`config.mk`:
```
export PLATFORM = ihp-sg13g2
export DESIGN_NAME = mult_div_ctrl
export DESIGN_NICKNAME = d
export VERILOG_FILES = /design/src/rtl/mult_div_ctrl_pkg.sv /design/src/rtl/mult_div_step.sv /design/src/rtl/mult_div_ctrl.sv
export SDC_FILE = /design/constraint.sdc
export NUM_CORES = 1
export LEC_CHECK = 0
export BUFFER_PORTS_ARGS = -buffer_cell sg13g2_buf_2
export CAP_MARGIN = 30
export CORE_ASPECT_RATIO = 0.75
export CORE_MARGIN = 22
export CORE_UTILIZATION = 55
export DETAILED_ROUTE_END_ITERATION = 6
export GPL_TIMING_DRIVEN = 0
export MAX_ROUTING_LAYER = Metal4
export PLACE_DENSITY_LB_ADDON = 0.2
export SLEW_MARGIN = 15
export SYNTH_ARGS = -nofsm -noshare
export SYNTH_HDL_FRONTEND = slang
export SYNTH_HIERARCHICAL = 1
export SYNTH_SLANG_ARGS = --single-unit
```
`constraint.sdc`:
```
create_clock -name clk -period 6.5 [get_ports clk]
set_input_delay 0.325 -clock clk [delete_from_list [all_inputs] [get_ports clk]]
set_output_delay 0.325 -clock clk [all_outputs]
set_load 0.1 [all_outputs]
```
`src/rtl/mult_div_ctrl_pkg.sv`:
```
//------------------------------------------------------------------------------
// Module   : mult_div_ctrl_pkg
// Brief    : Operation codes and shared types for the HI/LO multiply/divide unit
// Revision : 1.0 - initial release
//------------------------------------------------------------------------------
`default_nettype none

package mult_div_ctrl_pkg;

    localparam logic [3:0] MULT_NOTHING       = 4'd0;
    localparam logic [3:0] MULT_READ_LO       = 4'd1;
    localparam logic [3:0] MULT_READ_HI       = 4'd2;
    localparam logic [3:0] MULT_WRITE_LO      = 4'd3;
    localparam logic [3:0] MULT_WRITE_HI      = 4'd4;
    localparam logic [3:0] MULT_MULT          = 4'd5;
    localparam logic [3:0] MULT_SIGNED_MULT   = 4'd6;
    localparam logic [3:0] MULT_DIVIDE        = 4'd7;
    localparam logic [3:0] MULT_SIGNED_DIVIDE = 4'd8;

    typedef enum logic {
        STEP_MUL = 1'b0,
        STEP_DIV = 1'b1
    } step_mode_e;

    // Codes above MULT_SIGNED_DIVIDE are treated exactly like MULT_NOTHING.
    function automatic logic is_active_func(input logic [3:0] f);
        return (f != MULT_NOTHING) && (f <= MULT_SIGNED_DIVIDE);
    endfunction

endpackage

`default_nettype wire

```
`src/rtl/mult_div_step.sv`:
```
//------------------------------------------------------------------------------
// Module   : mult_div_step
// Brief    : One iteration of shift-add multiply or restoring divide
// Revision : 1.0 - initial release
//------------------------------------------------------------------------------
`default_nettype none

module mult_div_step
    import mult_div_ctrl_pkg::*;
#(
    parameter int WIDTH = 32
) (
    input  logic [WIDTH-1:0] acc_i,
    input  logic [WIDTH-1:0] op_i,
    input  logic [WIDTH-1:0] arg_i,
    input  step_mode_e       mode_i,
    output logic [WIDTH-1:0] acc_o,
    output logic [WIDTH-1:0] op_o
);

    logic [WIDTH:0] w_sum;
    logic [WIDTH:0] w_rem;
    logic [WIDTH:0] w_diff;

    always_comb begin
        w_sum  = {1'b0, acc_i} + (op_i[0] ? {1'b0, arg_i} : '0);
        w_rem  = {acc_i, op_i[WIDTH-1]};
        w_diff = w_rem - {1'b0, arg_i};
        acc_o  = acc_i;
        op_o   = op_i;
        if (mode_i == STEP_DIV) begin
            // Partial remainder stays below the divisor, so a set top bit means borrow.
            if (w_diff[WIDTH]) begin
                acc_o = w_rem[WIDTH-1:0];
                op_o  = {op_i[WIDTH-2:0], 1'b0};
            end else begin
                acc_o = w_diff[WIDTH-1:0];
                op_o  = {op_i[WIDTH-2:0], 1'b1};
            end
        end else begin
            acc_o = w_sum[WIDTH:1];
            op_o  = {w_sum[0], op_i[WIDTH-1:1]};
        end
    end

endmodule

`default_nettype wire

```
`src/rtl/mult_div_ctrl.sv`:
```
//------------------------------------------------------------------------------
// Module   : mult_div_ctrl
// Brief    : HI/LO multiply/divide sequencer with pipeline stall request
// Revision : 1.0 - initial release
//------------------------------------------------------------------------------
`default_nettype none

module mult_div_ctrl
    import mult_div_ctrl_pkg::*;
#(
    parameter int WIDTH = 32
) (
    input  logic             clk,
    input  logic             rst,
    input  logic [3:0]       mult_func,
    input  logic [WIDTH-1:0] a_in,
    input  logic [WIDTH-1:0] b_in,
    output logic [WIDTH-1:0] c_mult,
    output logic             pause_out,
    output logic             busy
);

    localparam int CW = $clog2(WIDTH + 2);

    logic [WIDTH-1:0] hi_q,  hi_d;
    logic [WIDTH-1:0] lo_q,  lo_d;
    logic [WIDTH-1:0] acc_q, acc_d;
    logic [WIDTH-1:0] op_q,  op_d;
    logic [WIDTH-1:0] arg_q, arg_d;
    logic [CW-1:0]    count_q, count_d;
    step_mode_e       mode_q, mode_d;
    logic             neg_lo_q, neg_lo_d;
    logic             neg_hi_q, neg_hi_d;
    logic             div0_q, div0_d;

    logic [WIDTH-1:0]   w_acc_nxt;
    logic [WIDTH-1:0]   w_op_nxt;
    logic               w_signed;
    logic               w_a_neg;
    logic               w_b_neg;
    logic [WIDTH-1:0]   w_a_abs;
    logic [WIDTH-1:0]   w_b_abs;
    logic [2*WIDTH-1:0] w_prod;

    mult_div_step #(
        .WIDTH (WIDTH)
    ) u_step (
        .acc_i  (acc_q),
        .op_i   (op_q),
        .arg_i  (arg_q),
        .mode_i (mode_q),
        .acc_o  (w_acc_nxt),
        .op_o   (w_op_nxt)
    );

    always_comb begin
        w_signed = (mult_func == MULT_SIGNED_MULT) || (mult_func == MULT_SIGNED_DIVIDE);
        w_a_neg  = w_signed && a_in[WIDTH-1];
        w_b_neg  = w_signed && b_in[WIDTH-1];
        w_a_abs  = w_a_neg ? -a_in : a_in;
        w_b_abs  = w_b_neg ? -b_in : b_in;
        w_prod   = neg_lo_q ? -{acc_q, op_q} : {acc_q, op_q};

        hi_d     = hi_q;
        lo_d     = lo_q;
        acc_d    = acc_q;
        op_d     = op_q;
        arg_d    = arg_q;
        count_d  = count_q;
        mode_d   = mode_q;
        neg_lo_d = neg_lo_q;
        neg_hi_d = neg_hi_q;
        div0_d   = div0_q;

        if (count_q == '0) begin
            case (mult_func)
                MULT_WRITE_HI: hi_d = a_in;
                MULT_WRITE_LO: lo_d = a_in;
                MULT_MULT, MULT_SIGNED_MULT: begin
                    count_d  = CW'(WIDTH + 1);
                    mode_d   = STEP_MUL;
                    acc_d    = '0;
                    op_d     = w_b_abs;
                    arg_d    = w_a_abs;
                    neg_lo_d = w_a_neg ^ w_b_neg;
                    neg_hi_d = 1'b0;
                    div0_d   = 1'b0;
                end
                MULT_DIVIDE, MULT_SIGNED_DIVIDE: begin
                    count_d  = CW'(WIDTH + 1);
                    mode_d   = STEP_DIV;
                    acc_d    = '0;
                    op_d     = w_a_abs;
                    arg_d    = w_b_abs;
                    div0_d   = (b_in == '0);
                    neg_lo_d = (w_a_neg ^ w_b_neg) && (b_in != '0);
                    neg_hi_d = w_a_neg;
                end
                default: ;
            endcase
        end else if (count_q >= CW'(2)) begin
            acc_d   = w_acc_nxt;
            op_d    = w_op_nxt;
            count_d = count_q - CW'(1);
        end else begin
            count_d = '0;
            if (mode_q == STEP_MUL) begin
                hi_d = w_prod[2*WIDTH-1:WIDTH];
                lo_d = w_prod[WIDTH-1:0];
            end else begin
                // A zero divisor leaves |dividend| in acc; the sign restore recovers a_in.
                lo_d = div0_q ? '1 : (neg_lo_q ? -op_q : op_q);
                hi_d = neg_hi_q ? -acc_q : acc_q;
            end
        end
    end

    always_ff @(posedge clk) begin
        if (rst) begin
            hi_q     <= '0;
            lo_q     <= '0;
            acc_q    <= '0;
            op_q     <= '0;
            arg_q    <= '0;
            count_q  <= '0;
            mode_q   <= STEP_MUL;
            neg_lo_q <= 1'b0;
            neg_hi_q <= 1'b0;
            div0_q   <= 1'b0;
        end else begin
            hi_q     <= hi_d;
            lo_q     <= lo_d;
            acc_q    <= acc_d;
            op_q     <= op_d;
            arg_q    <= arg_d;
            count_q  <= count_d;
            mode_q   <= mode_d;
            neg_lo_q <= neg_lo_d;
            neg_hi_q <= neg_hi_d;
            div0_q   <= div0_d;
        end
    end

    always_comb begin
        busy      = (count_q != '0);
        pause_out = busy && is_active_func(mult_func);
        case (mult_func)
            MULT_READ_HI: c_mult = hi_q;
            MULT_READ_LO: c_mult = lo_q;
            default:      c_mult = '0;
        endcase
    end

endmodule

`default_nettype wire

```
==> summary.md, run 1 <==
| Metric | Value |
|---|---|
| Status | `finished with violations` |
| Failing checks | `fanout limit` |
| Element type at the critical path start | `register` |
| Post-synthesis sequential area ratio | `25.6%` |
| Synth area leader | `dfrbpq_1` |
| H-tree levels | `5` |
| Post-synth cell types | `45` |
| Core Box Area | `58400 um^2` |
| Final hold violations | `0` |
| Slew Limit Fails | `0` |
| Top cells by count, synth | `a21oi_1, nand2_1, o21ai_1` |
| Critical path class | `register to register` |
| Cell leakage power | `1490 nW` |
| Setup Skew | `0.00604 ns` |
| Worst Hold Class | `input port to register` |
| Taps Inserted | `0` |
| Detailed Place HPWL | `88800 um` |
| Slew margin rel. | `61.6%` |
| Share of cells above drive strength 1 | `10.9%` |
| First-pass GRT wire length | `156000 um` |
| Synth Flop Type | `dfrbpq_1` |
| Area growth syn-to-layout | `17.2%` |
| Die Ht | `255 um` |
| Design area | `38200 um^2` |
| WHS | `0.272 ns` |
| Routability Congestion | `0.736` |
| Root Driver | `buf_16` |
| #FFs+latches synth | `170` |
| Dpl cell area | `35900 um^2` |
| Hold Buf Count CTS | `0` |
| 1st-iter DRT viols | `2420` |
| Post-Synthesis Cells | `2555` |
| Final cycle utilization of the critical path | `66.7%` |
| Maximum operating frequency | `0.231 GHz` |
| Count leader, synth | `a21oi_1` |
| Least-Margin Pin Slew | `0.963 ns` |
| Clock-pin slew on the worst setup and hold paths | `0.02 ns` |
| PD cells | `199 nW/um^2` |
| Max-cap violations | `0` |
| DRC viols | `0` |
| Top cells by area, synth | `dfrbpq_1, xnor2_1, a21oi_1` |
| Top-level I/O count | `104` |
| Routed Wire Length | `108000 um` |
| Worst Path Required | `6.66 ns` |
| Initial antenna violation count | `0` |
| Maximum vdd drop | `5650 uV` |
| CTS sink cnt | `170` |
| Worst skew pair latency | `0.29 ns` |
| Number of global-route vias before repair | `20500` |
| Max-fanout violation count | `1` |
| Antenna Cells | `0` |
| CP arrival | `4.50 ns` |
| Die area | `82800 um^2` |
| Overflow after GRT | `0` |
| DR pass1 iterations | `5` |
| Final setup viols | `0` |
| Share of the synthesized area in the top cell type | `25.6%` |
| Post-route ant nets | `0` |
| Yosys Warn Count | `4` |
| Routed vias | `21500` |
| Post-CTS sizing | `0` |
| Routed wire per std cell | `35.3 um` |
| Total CTS buffers | `49` |
| CP endpoint kind | `register` |
| FP Rows | `55` |
| CTS tree | `done` |
| NumNets Final | `3110` |
| Total track usage | `22.9%` |
| RSZ-0062 raised after global routing | `no` |
| Max clock buf depth | `3` |
| I/O Buffers | `91` |
| Chip Width | `325 um` |
| Final min period | `4.34 ns` |
| Synthesized cell area | `32600 um^2` |
| Setup bufs post-CTS | `0` |
| Syn avg cell area | `12.7 um^2` |
| Largest net degree at the start of global routing | `17` |
| Vias per cell | `7.05` |
| Crit-path max FO | `8` |
| Setup TNS | `0 ns` |
| Starting Density | `55.8%` |
==> worst paths after layout <==
check / start / endpoint / slack, ns / cells past startpoint
worst max-delay path: op_q[0]$_SDFFE_PP0P_ / acc_q[14]$_SDFFE_PP0P_ / 2.16 / 22
worst min-delay path: a_in[11] / hi_q[11]$_SDFFE_PP0P_ / 0.27 / 3
worst max register to register: op_q[0]$_SDFFE_PP0P_ / acc_q[14]$_SDFFE_PP0P_ / 2.16 / 22
worst min register to register: arg_q[20]$_SDFFE_PP0P_ / arg_q[20]$_SDFFE_PP0P_ / 0.30 / 2
==> where the power goes <==
part	switching (mW)	internal (mW)
Sequential	0.218	1.81
Combinational	2.60	1.44
Clock	0.441	1.10
Total	3.26	4.35
==> cells by family after synthesis <==
family / Yosys count / synth area share [%]
AO/OA/AOI/OAI: 709 / 22.0
XOR/XNOR: 232 / 10.3
buffers and inverters: 372 / 11.0
flip-flops: 170 / 25.6
multiplexers: 57 / 3.18
other: 1 / 0.0223
AND/OR/NAND/NOR: 1014 / 27.9
==> sequential cells by signal, summed over array words and instances, names as in the netlist <==
name / flops
op_q: 32
div0_q: 1
arg_q: 32
count_q: 6
lo_q: 32
neg_lo_q: 1
hi_q: 32
acc_q: 32
neg_hi_q: 1
mode_q: 1
==> critical path: stages (launching register included) <==
cell and delay, ns:
dfrbpq_1 0.35, buf_8 0.15, buf_1 0.23, buf_16 0.14, buf_1 0.23, buf_2 0.16
buf_1 0.23, buf_2 0.20, buf_1 0.21, buf_4 0.17, buf_1 0.23, buf_1 0.17
buf_1 0.20, buf_1 0.17, buf_1 0.20, buf_2 0.20, buf_1 0.34, nand2_1 0.11
o21ai_1 0.12, a21oi_1 0.08, a21oi_1 0.11, nand3_1 0.10, a21oi_1 0.09
==> cell type report <==
type                            instances  area, um^2
Multi-Input combinational cell       2012       20700
Fill cell                            3066       20200
Sequential cell                       170        8330
Buffer                                254        2920
Clock buffer                           49        2220
Timing Repair Buffer                  265        2090
Tie cell                              170        1230
Inverter                              118         662
Clock inverter                         10        54.4
==> placed cells by master, fill, tap and decap left out, types with 4 or more instances in the layout <==
cell type,count
nand2b_1,60
nand2_1,256
buf_2,145
buf_8,33
a221oi_1,75
nor2_2,4
o21ai_1,240
nand4_1,20
and2_1,36
inv_1,119
and4_1,15
nor3_2,5
a21oi_1,261
nor2b_2,4
mux2_1,56
nand3_1,107
or2_1,23
a21o_1,33
nand3b_1,16
tiehi,170
buf_4,39
or4_1,18
buf_16,53
inv_2,8
a22oi_1,95
nor3_1,65
a21oi_2,4
or3_1,19
nor2_1,233
nor4_1,35
dfrbpq_1,170
nand2_2,13
xor2_1,61
xnor2_1,171
nor2b_1,45
and3_1,18
nor4_2,16
buf_1,298
==> layer usage <==
layer	wire, um	vias to the layer above	part of all wire [%]	GRT usage, %
Metal1	-	9801	-	-
Metal2	41500	10000	39	33.6
Metal3	57000	1639	53	31.8
Metal4	9160	0	8.5	0.633
Metal5	0	-	0	-
==> per-stage QoR <==
step | utilization, % | std cells | power, mW | worst slack (ns)
final | 65.4 | 3048 | 7.61 | 2.16
after global routing | 65.4 | 3048 | 7.84 | 1.91
after CTS | 65.4 | 3048 | 7.37 | 2.29
after detailed placement | 61.5 | 2989 | 5.83 | 2.29
after global placement | 59.3 | 2815 | 5.48 | 3.58
after floorplan | - | 2724 | 4.53 | 4.14
Note: power is estimated with default switching activity, not from simulation.
==> inputs of run 2 (changes only) <==
==> constraint.sdc (replaced) <==
create_clock -name clk -period 4.36 [get_ports clk]
set_input_delay 0.218 -clock clk [delete_from_list [all_inputs] [get_ports clk]]
set_output_delay 0.218 -clock clk [all_outputs]
set_load 0.1 [all_outputs]
==> run 2 against run 1 <==
  * The run still ends with fanout limit unresolved
  * Total power grew 49%
  * Hold slack got worse by 0.10 ns
  * Via count hardly changed
  * Flip-flop and latch count is the same
  * Sequential power rose by 49%
  * Clock power is 49% higher
  * Count of clock-buffer cells in the layout stayed put
  * Worst setup slack lost 1.9 ns
  * Global-route usage stayed put
  * Critical path type unchanged
  * Largest power group unchanged
==> summary.md, run 2 (same netlist as run 1, synthesis figures left out) <==
| Metric | Value |
|---|---|
| Routed Wire Length | `108000 um (about the same)` |
| Combinational share of power | `53.1% (about the same)` |
| Top delay family on crit path | `buffers and inverters (unchanged)` |
| Flop pwr share | `26.7% (about the same)` |
| Element type at the critical path start | `register (unchanged)` |
| Hold Buf Count CTS | `0 (unchanged)` |
| CP arrival | `4.22 ns (was 4.50 ns)` |
| Starting Density | `55.8% (unchanged)` |
| DRC viols | `0 (unchanged)` |
| Area growth syn-to-layout | `17.2% (about the same)` |
| Number of global-route vias before repair | `20500 (unchanged)` |
| Final hold violations | `0 (unchanged)` |
| Max-cap violations | `0 (unchanged)` |
| Maximum operating frequency | `0.247 GHz (was 0.231 GHz)` |
| Critical path class | `register to register (unchanged)` |
| First-pass GRT wire length | `156000 um (unchanged)` |
| Post-route ant nets | `0 (unchanged)` |
| Total CTS buffers | `49 (unchanged)` |
| Commonest cells after routing, fill and taps aside | `buf_1, a21oi_1, nand2_1 (unchanged)` |
| Worst Path Required | `4.52 ns (was 6.66 ns)` |
| Core Box Area | `58400 um^2 (unchanged)` |
| Antenna Cells | `0 (unchanged)` |
| Slew margin rel. | `62.0% (was 61.6%)` |
| Clock-pin slew on the worst setup and hold paths | `0.02 ns (about the same)` |
| H-tree levels | `5 (unchanged)` |
| Final setup viols | `0 (unchanged)` |
| I/O Buffers | `91 (unchanged)` |
| WHS | `0.170 ns (was 0.272 ns)` |
| CTS sink cnt | `170 (unchanged)` |
| Status | `finished with violations (unchanged)` |
| Clock network power share | `20.2% (about the same)` |
| Most frequent CP cell | `buf_1 (unchanged)` |
| Share of cells above drive strength 1 | `11.0% (was 10.9%)` |
| Worst R2R Setup Slack | `0.30 ns (was 2.16 ns)` |
| Total track usage | `22.9% (unchanged)` |
| Max-fanout violation count | `1 (unchanged)` |
| Final min period | `4.06 ns (was 4.34 ns)` |
| Switching share of total power | `42.8% (about the same)` |
| Setup Skew | `0.00492 ns (was 0.00604 ns)` |
| Worst Hold Class | `input port to register (unchanged)` |
| Pre-CTS WS | `0.150 ns (was 2.29 ns)` |
| Vias per cell | `7.05 (about the same)` |
| Final cycle utilization of the critical path | `93.0% (was 66.7%)` |
| Buffers & Inverters on Critical Path | `16 (unchanged)` |
| Cell Chain, Critical Path | `buf_8 > buf_1 > buf_16 > buf_1 > buf_2 > buf_1 > buf_2 > buf_1 > buf_4 > buf_2 > buf_1 > buf_1 > buf_1 > buf_1 > buf_2 > buf_2 > nand2_1 > o21ai_1 > a21oi_1 > a21oi_1 > nand3_1 > a21oi_1 (was buf_8 > buf_1 > buf_16 > buf_1 > buf_2 > buf_1 > buf_2 > buf_1 > buf_4 > buf_1 > buf_1 > buf_1 > buf_1 > buf_1 > buf_2 > buf_1 > nand2_1 > o21ai_1 > a21oi_1 > a21oi_1 > nand3_1 > a21oi_1)` |
| Setup TNS | `0 ns (unchanged)` |
| Stages on worst setup path | `22 (unchanged)` |
| RSZ-0062 raised after global routing | `no (unchanged)` |
| Cell leakage power | `1490 nW (about the same)` |
| Die area | `82800 um^2 (unchanged)` |
| 1st-iter DRT viols | `2303 (was 2420)` |
| Largest net degree at the start of global routing | `17 (unchanged)` |
| Top-level I/O count | `104 (unchanged)` |
| CP endpoint kind | `register (unchanged)` |
| Root Driver | `buf_16 (unchanged)` |
| Max clock buf depth | `3 (unchanged)` |
| Least-Margin Pin Slew | `0.952 ns (was 0.963 ns)` |
| Routed vias | `21500 (about the same)` |
| Slew Limit Fails | `0 (unchanged)` |
| Worst hold stages | `3 (unchanged)` |
| Detailed Place HPWL | `88800 um (unchanged)` |
| Total Power | `11.3 mW (was 7.61 mW)` |
| DR pass1 iterations | `6 (was 5)` |
| Die Ht | `255 um (unchanged)` |
| Routability Congestion | `0.736 (unchanged)` |
| Slowest cell on the critical path | `dfrbpq_1 (unchanged)` |
| Sw Pwr | `4.86 mW (was 3.26 mW)` |
| Failing checks | `fanout limit (unchanged)` |
| Maximum vdd drop | `8380 uV (was 5650 uV)` |
| CTS tree | `done (unchanged)` |
| Initial antenna violation count | `0 (unchanged)` |
| Overflow after GRT | `0 (unchanged)` |
| Largest stage delay, worst path | `0.35 ns (about the same)` |
| R2R depth | `22 (unchanged)` |
| Post-CTS sizing | `0 (unchanged)` |
| Taps Inserted | `0 (unchanged)` |
| Setup bufs post-CTS | `0 (unchanged)` |
| Internal power | `6.48 mW (was 4.35 mW)` |
| Crit-path max FO | `8 (unchanged)` |
| Chip Width | `325 um (unchanged)` |
| Routed wire per std cell | `35.3 um (about the same)` |
| PD cells | `297 nW/um^2 (was 199 nW/um^2)` |
| Final worst setup slack | `0.304 ns (was 2.16 ns)` |
| Worst skew pair latency | `0.29 ns (about the same)` |
| NumNets Final | `3110 (unchanged)` |
| FP Rows | `55 (unchanged)` |
| Most common cell after layout, fill and taps aside | `buf_1 (unchanged)` |
[run 2: cell count changes in the layout (fill, tap and decap cells not counted)]
cell,delta
buf_2,+2
buf_1,-2
[run 2: layout make-up]
class	count	area [um^2]
Inverter	118	662
Multi-Input combinational cell	2012	20700
Sequential cell	170	8330
Clock buffer	49	2220
Fill cell	3066	20200
Buffer	254	2920
Tie cell	170	1230
Clock inverter	10	54.4
Timing Repair Buffer	265	2090
[run 2: per-layer routing]
metal | track usage [%] | part of all wire, % | wire [um] | up-vias
Metal1 | - | - | - | 9806
Metal2 | 33.6 | 38 | 41200 | 10000
Metal3 | 31.8 | 53 | 57100 | 1633
Metal4 | 0.633 | 8.7 | 9410 | 0
Metal5 | - | 0 | 0 | -
[run 2: tightest hold or removal path, cell delays in order]
cell     delay, ns
buf_16        0.06
nand4_1       0.05
nand3_1       0.08
[run 2: path summary, 6_finish.rpt]
kind / to / start
hold reg to reg: arg_q[20]$_SDFFE_PP0P_ / arg_q[20]$_SDFFE_PP0P_
setup reg to reg: acc_q[14]$_SDFFE_PP0P_ / op_q[0]$_SDFFE_PP0P_
hold / removal: hi_q[11]$_SDFFE_PP0P_ / a_in[11]
setup / recovery: acc_q[14]$_SDFFE_PP0P_ / op_q[0]$_SDFFE_PP0P_
[run 2: power by group through the flow]
stage,Combinational [mW],Sequential [mW],Clock (mW)
global route,6.31,3.04,2.34
CTS,5.73,3.00,2.27
floorplan,3.87,2.87,0
finish,6.03,3.03,2.29
global placement,5.18,3.00,0
detailed placement,5.68,3.01,0
[run 2: per-stage QoR]
| step | cell area [um^2] | instances | util, % |
|---|---|---|---|
| 4_1_cts | 38200 | 3048 | 65.4 |
| 3_3_place_gp | 34600 | 2815 | 59.3 |
| 5_1_grt | 38200 | 3048 | 65.4 |
| 3_5_place_dp | 35900 | 2989 | 61.5 |
| 6_report | 38200 | 3048 | 65.4 |
| 2_1_floorplan | 33800 | 2724 | - |
